### config.mk
export PLATFORM = asap7
export DESIGN_NAME = i2s_tx
export DESIGN_NICKNAME = d
export VERILOG_FILES = /design/src/rtl/i2s_tx.sv
export SDC_FILE = /design/constraint.sdc
export NUM_CORES = 1
export LEC_CHECK = 0
export ABC_AREA = 1
export ABC_CLOCK_PERIOD_IN_PS = 440
export BUFFER_PORTS_ARGS = -buffer_cell BUFx4_ASAP7_75t_R
export CORE_ASPECT_RATIO = 0.5
export CORE_MARGIN = 1.2
export CORE_UTILIZATION = 58
export CORNER = WC
export DETAILED_ROUTE_END_ITERATION = 12
export HOLD_SLACK_MARGIN = 8.0
export PLACE_DENSITY = 0.78
export SLEW_MARGIN = 20
export SYNTH_ARGS = -nofsm -noshare
export SYNTH_HDL_FRONTEND = slang
export SYNTH_SLANG_ARGS = --single-unit
### constraint.sdc
# times in ps, capacitances in fF
create_clock -name ck -period 440 [get_ports ck]
set_clock_uncertainty 10 [all_clocks]
set_input_delay 44 -clock ck [delete_from_list [all_inputs] [get_ports ck]]
set_output_delay 44 -clock ck [all_outputs]
set_load 3 [all_outputs]
### src/rtl/i2s_tx.sv
// I2S serialiser: buffers one stereo pair from a valid/ready source and shifts it out
// MSB-first with a one-slot delay after each WS edge, as directed by the frame_posn slot.
module i2s_tx #(
    parameter int WIDTH   = 16,
    parameter int COUNT_W = 8
) (
    input  logic               ck,
    input  logic               rst,
    input  logic               en,
    input  logic [5:0]         frame_posn,
    input  logic [WIDTH-1:0]   in_left,
    input  logic [WIDTH-1:0]   in_right,
    input  logic               in_valid,
    output logic               in_ready,
    output logic               sd,
    output logic               underrun,
    output logic [COUNT_W-1:0] underrun_count
);

    localparam logic [4:0] W5 = 5'(WIDTH);

    logic [WIDTH-1:0]   hold_left;
    logic [WIDTH-1:0]   hold_right;
    logic               holding_full;
    logic               holding_full_next;
    logic [WIDTH-1:0]   shift_left;
    logic [WIDTH-1:0]   shift_right;
    logic               sd_p1;
    logic [COUNT_W-1:0] count_p1;

    logic               frame_start;
    logic               accept;
    logic [4:0]         slot;
    logic [4:0]         bit_idx;
    logic [WIDTH-1:0]   half_word;
    logic [WIDTH-1:0]   aligned;
    logic               bit_p0;

    function automatic logic [COUNT_W-1:0] sat_inc(input logic [COUNT_W-1:0] v);
        if (&v)
            return v;
        return v + 1'b1;
    endfunction

    assign frame_start = en && (frame_posn == 6'd0);
    assign accept      = in_valid && !holding_full;
    assign in_ready    = !holding_full;
    assign underrun    = frame_start && !holding_full && !rst;

    // Accept and a full-holding load are mutually exclusive because accept needs empty.
    always_comb begin
        holding_full_next = holding_full;
        if (accept)
            holding_full_next = 1'b1;
        else if (frame_start && holding_full)
            holding_full_next = 1'b0;
    end

    // Stage p0: pick the bit for the current slot straight from frame_posn, no bit counter.
    always_comb begin
        slot      = frame_posn[4:0];
        half_word = frame_posn[5] ? shift_right : shift_left;
        bit_idx   = W5 - slot;
        aligned   = half_word >> bit_idx;
        bit_p0    = 1'b0;
        if ((slot >= 5'd1) && (slot <= W5))
            bit_p0 = aligned[0];
    end

    // Stage p1: registered serial output and shifter/holding state.
    always_ff @(posedge ck) begin
        if (rst) begin
            holding_full <= 1'b0;
            shift_left   <= '0;
            shift_right  <= '0;
            sd_p1        <= 1'b0;
            count_p1     <= '0;
        end else begin
            holding_full <= holding_full_next;
            if (frame_start) begin
                if (holding_full) begin
                    shift_left  <= hold_left;
                    shift_right <= hold_right;
                end else begin
                    shift_left  <= '0;
                    shift_right <= '0;
                    count_p1    <= sat_inc(count_p1);
                end
            end
            if (en)
                sd_p1 <= bit_p0;
        end
    end

    always_ff @(posedge ck) begin
        if (accept) begin
            hold_left  <= in_left;
            hold_right <= in_right;
        end
    end

    assign sd             = sd_p1;
    assign underrun_count = count_p1;

endmodule

==> results_dict.tcl, run 1 <==
set metrics [dict create \
    leakagePower_nw 901 \
    place_area_um2 60.0 \
    numClockSinks 74 \
    clockRootBuffer "BUFx4" \
    critPathCaptureType "primary output" \
    syn_nets 475 \
    final_common_cell "DFFHQNx1" \
    clk_pin_slew_ps 37 \
    cts_tree "done" \
    rows 24 \
    dpl.hpwl_um 706 \
    drt-vias-per-instance 6.48 \
    synth.cell_area_um2 54.8 \
    crit_type "reg2out" \
    ys_seq_area_share_pct 39.4 \
    cts_buffers 9 \
    final_antenna_net_count 0 \
    final.setup.tns_ps 0 \
    dr.pass1.iters 3 \
    fin_crit_sh_pct 96.8 \
    tightest_slew_ps 210 \
    setup_violations 0 \
    drv_cap 0 \
    drc_errors 0 \
    io_pins 53 \
    slew-limit-headroom_pct 34.5 \
    status "completed" \
    hold_violations 0 \
    ys_ff_latch 74 \
    nNetsFinal 568 \
    grtUsageTotal_pct 8.37 \
    max_stage_delay_ps 134 \
    critPathBufInv 2 \
    synthDistinctLibCells 25 \
    final.min_clock_period_ps 426 \
    globalplace.congestion 0.531 \
    ys_warn_count 1 \
    fin_area_um2 66.0 \
    die_y_um 9.27 \
    wire_per_inst_um 1.66 \
    fmax_mhz 2350 \
    drt_iter0_markers 76 \
    final.fill_count 462 \
    worstHoldPathType "in2reg" \
    num_vias 3752 \
    drive_above_1_share_pct 36.3 \
    start_util_pct 61.9 \
    cp_slowest_cell "DFFHQNx2" \
    area_growth_pct 20.6 \
    clockBufferDepth 2 \
    worst_hold_slack_ps 21.4 \
    finalPower_uw 377 \
    dr_wl_m3_um 440 \
    critical-path-top-delay-family "flip-flops" \
    worstPathArrival_ps 372 \
    dieWidth_um 16.1 \
    maxSlewViolCount 0 \
    gr-total-overflow 0 \
    crit_fanout 19 \
    port_buffers 52 \
    power.density_mw_per_mm2 5720 \
    cts_setup_buffers 0 \
    wl_m4_um 77 \
    avgSynthCellArea_um2 0.127 \
    crit_chain "BUFx4f > AND3x1 > BUFx4" \
    wl_m2_um 411 \
    grt_first_pass_wirelength_mm 1.65 \
    die_area_um2 150 \
    final_cell_mix "DFFHQNx1, AO21x1, BUFx4" \
    ir_drop_v 0.00204 \
    antennaDiodeCount 0 \
    grt_max_degree 36 \
    clk_latency_ps 92 \
    cp-start-kind "flop" \
    required_ps 386 \
    syn_inst 433 \
    core_um2 88.5 \
    htree_levels 3 \
    grt_pass1_vias 3714 \
    routed_wl_um 964 \
]
## state kept, by name, summed over array words and instances, names as in the netlist
register        count
hold_left          16
hold_right         16
holding_full        1
sd                  1
shift_left         16
shift_right        16
underrun_count      8
## stage by stage
step | setup slack (ps) | util [%] | instances
after detailed placement | 16.4 | 67.8 | 517
after global placement | 24.0 | 67.8 | 517
after global routing | -1.90 | 74.6 | 579
after floorplan | 34.9 | - | 433
final | 14.2 | 74.6 | 579
after CTS | 3.51 | 74.5 | 578
## worst reg2reg max path: cells and delay by family (launching register included)
| family | cells | stage delay (ps) |
|---|---|---|
| compound gates | 2 | 74 |
| simple gates | 4 | 174 |
| buf+inv | 1 | 24 |
| flops | 1 | 117 |
## final timing paths
path                            slack [ps]                end         startpoint  depth (start not counted)
worst min register to register          87     hold_right[15]     hold_right[15]                          2
worst max-delay path                    14           underrun       holding_full                          3
worst min-delay path                    21                 sd                 en                          5
worst max register to register          18  underrun_count[4]  underrun_count[0]                          7
## metal layers
metal	share of wire, %	global-route usage (%)	vias up
M4	8.0	3.30	35
M2	43	19.4	1983
M1	-	-	1550
M5	3.6	2.42	0
M6	0	0	0
M3	46	15.6	184
M7	0	0	-
## logic make-up after synthesis
kind of cell           Yosys count  share of synthesized area (%)
AO/OA/AOI/OAI                  104                           18.5
XOR/XNOR                         9                           2.64
buffers and inverters           82                           9.05
AND/OR/NAND/NOR                164                           30.4
flip-flops                      74                           39.4
## synthesized netlist by cell type (all sizes together)
| cell | instances | share of area (%) |
|---|---|---|
| AND2 | 36 | 6.9 |
| AND3 | 23 | 3.7 |
| AO21 | 62 | 9.9 |
| AOI21 | 18 | 3.8 |
| BUF | 25 | 4.2 |
| DFFHQN | 74 | 39 |
| INV | 57 | 4.8 |
| NAND2 | 27 | 4.6 |
| NAND3 | 16 | 4.9 |
| NOR2 | 61 | 10 |
| OA21 | 12 | 2.2 |
| OAI21 | 12 | 2.6 |
| OR4 | 1 | 0.19 |
| XOR2 | 9 | 2.6 |
## report_power, final
part	internal (mW)	total, mW	switching [mW]	leakage (nW)
clock network	0.0907	0.149	0.0585	51.5
registers	0.170	0.175	0.00502	203
logic	0.0265	0.0530	0.0258	646
total	0.287	0.377	0.0894	901
## what timing repair did
item	4_1_cts	5_1_grt
hold buffers	45	1
endpoints found under the hold margin	41	1
resized for setup	1	1
setup endpoints to repair	1	1
## area by class of cell
class / count / area [um2] / area share (%)
Timing Repair Buffer: 107 / 9.52 / 14.4
Tap cell: 48 / 1.40 / 2.12
Clock inverter: 2 / 0.190 / 0.287
Clock buffer: 14 / 2.46 / 3.73
Sequential cell: 74 / 21.6 / 32.7
Multi-Input combinational cell: 277 / 28.2 / 42.8
Inverter: 57 / 2.64 / 4.00
No activity file was read; power rests on OpenSTA's default activity.
==> inputs of run 2 (changes only) <==
==> constraint.sdc (replaced) <==
# times in ps, capacitances in fF
create_clock -name ck -period 440 [get_ports ck]
set_clock_uncertainty 10 [all_clocks]
set_input_delay 88 -clock ck [delete_from_list [all_inputs] [get_ports ck]]
set_output_delay 88 -clock ck [all_outputs]
set_load 3 [all_outputs]
==> run 2 against run 1 <==
Net effect:
- wire length down 5.6%
- design area fell by 5.3%
- critical endpoint is now underrun_count[5]
- hold slack better by 0.11 ps
- via count is 7.1% lower
- non-clock buffer count decreased by 40
- fmax rose by 1.7%
- flip-flop and latch count did not move
- critical path type is now reg2reg
- highest routed layer unchanged
- power down 9.3%
- clock power decreased by 20%
- setup slack gained 7.0 ps
==> results_dict.tcl, run 2 (synthesis gave the netlist of run 1 again) <==
set metrics [dict create \
    status "completed" \
    p_seq_share_pct 51.1 \
    slew-limit-headroom_pct 48.2 \
    crit_type "reg2reg" \
    drive_above_1_share_pct 31.0 \
    core_um2 88.5 \
    setup_violations 0 \
    grt_max_degree 34 \
    holdPathStages 2 \
    dr.pass1.iters 4 \
    htree_levels 3 \
    leakagePower_nw 848 \
    cts_buffers 9 \
    finalPower_uw 342 \
    clockBufferDepth 2 \
    area_growth_pct 14.2 \
    swShare_pct 24.3 \
    power.density_mw_per_mm2 5470 \
    nNetsFinal 528 \
    grt_pass1_vias 3339 \
    startpoint "underrun_count[0]" \
    r2r_cells 7 \
    grt_first_pass_wirelength_mm 1.53 \
    worst_hold_slack_ps 21.5 \
    comb_power_share_pct 14.2 \
    final.min_clock_period_ps 419 \
    p_clk_share_pct 34.7 \
    rows 24 \
    fin_crit_sh_pct 95.2 \
    cts_tree "done" \
    num_vias 3485 \
    grtUsageTotal_pct 7.84 \
    dieWidth_um 16.1 \
    maxSlewViolCount 0 \
    hold_violations 0 \
    drt_iter0_markers 83 \
    crit_fanout 14 \
    gr-total-overflow 0 \
    io_pins 53 \
    drt-vias-per-instance 6.47 \
    min_from "rst" \
    antennaDiodeCount 0 \
    drc_errors 0 \
    rsz0062_at_grt "no" \
    switchingPower_uw 83.1 \
    drv_cap 0 \
    routed_wl_um 910 \
    dpl.hpwl_um 706 \
    clk_pin_slew_ps 35 \
    worstHoldPathType "in2reg" \
    worstPathArrival_ps 477 \
    wire_per_inst_um 1.69 \
    p_int_uw 258 \
    globalplace.congestion 0.575 \
    fmax_mhz 2390 \
    ir_drop_v 0.00177 \
    numClockSinks 74 \
    critPathCaptureType "flop" \
    required_ps 498 \
    clk_latency_ps 92 \
    die_area_um2 150 \
    final_common_cell "DFFHQNx1" \
    start_util_pct 61.9 \
    final_antenna_net_count 0 \
    clockRootBuffer "BUFx4" \
    die_y_um 9.27 \
    final_cell_mix "DFFHQNx1, AO21x1, BUFx4" \
    cp-start-kind "flop" \
    port_buffers 52 \
    tightest_slew_ps 166 \
    r2r_start "underrun_count[0]" \
]
-- run 2: through the flow --
step	std cells	utilization, %	cell area, um2	setup slack (ps)	setup TNS, ps
floorplan	433	-	54.8	15.4	0
global placement	520	68.0	60.2	4.90	0
detailed placement	520	68.0	60.2	-3.34	-11.3
CTS	539	70.6	62.5	20.3	0
global route	539	70.6	62.5	6.47	0
finish	539	70.6	62.5	21.2	0
-- run 2: routing by layer --
| metal | wire, um | global-route usage, % |
|---|---|---|
| M2 | 410 | 18.8 |
| M3 | 389 | 13.6 |
| M4 | 76 | 3.54 |
| M5 | 33 | 2.47 |
| M6 | 0 | 0 |
| M7 | 0 | 0 |
-- run 2: path summary, 6_finish.rpt --
path	end	slack [ps]
hold reg to reg	hold_right[11]	88
setup reg to reg	underrun_count[5]	21
hold / removal	underrun_count[3]	21
setup / recovery	underrun_count[5]	21
-- run 2: final cells by class --
class | instances | area (um2)
multi-input cells | 277 | 28.2
fillers | 479 | 26.0
flip-flops and latches | 74 | 21.6
repair buffers | 67 | 6.62
inverters | 57 | 2.64
clock buffers | 14 | 1.91
well taps | 48 | 1.40
clock inverters | 2 | 0.146
-- run 2: timing repair --
item / CTS / global route
gates resized for setup: 2 / 0
setup buffers: 3 / 0
hold buffers: 0 / 0
hold endpoints to repair: 0 / 0
setup endpoints to repair: 1 / 0
-- run 2: power groups by stage --
stage | clock, mW | sequential, mW | combinational [mW]
finish | 0.119 | 0.175 | 0.0487
global route | 0.125 | 0.175 | 0.0516
CTS | 0.119 | 0.175 | 0.0489
detailed placement | 0 | 0.181 | 0.0476
global placement | 0 | 0.181 | 0.0469
floorplan | 0 | 0.180 | 0.0362
-- run 2: critical path, cell delays in order, from the launching register on --
cell and delay [ps]:
DFFHQNx1 116, INVx4 24, NAND2x2 22, OR4x1 66
NOR2x1 36, NAND2x2 52, AO21x1 50, AOI21x1 18
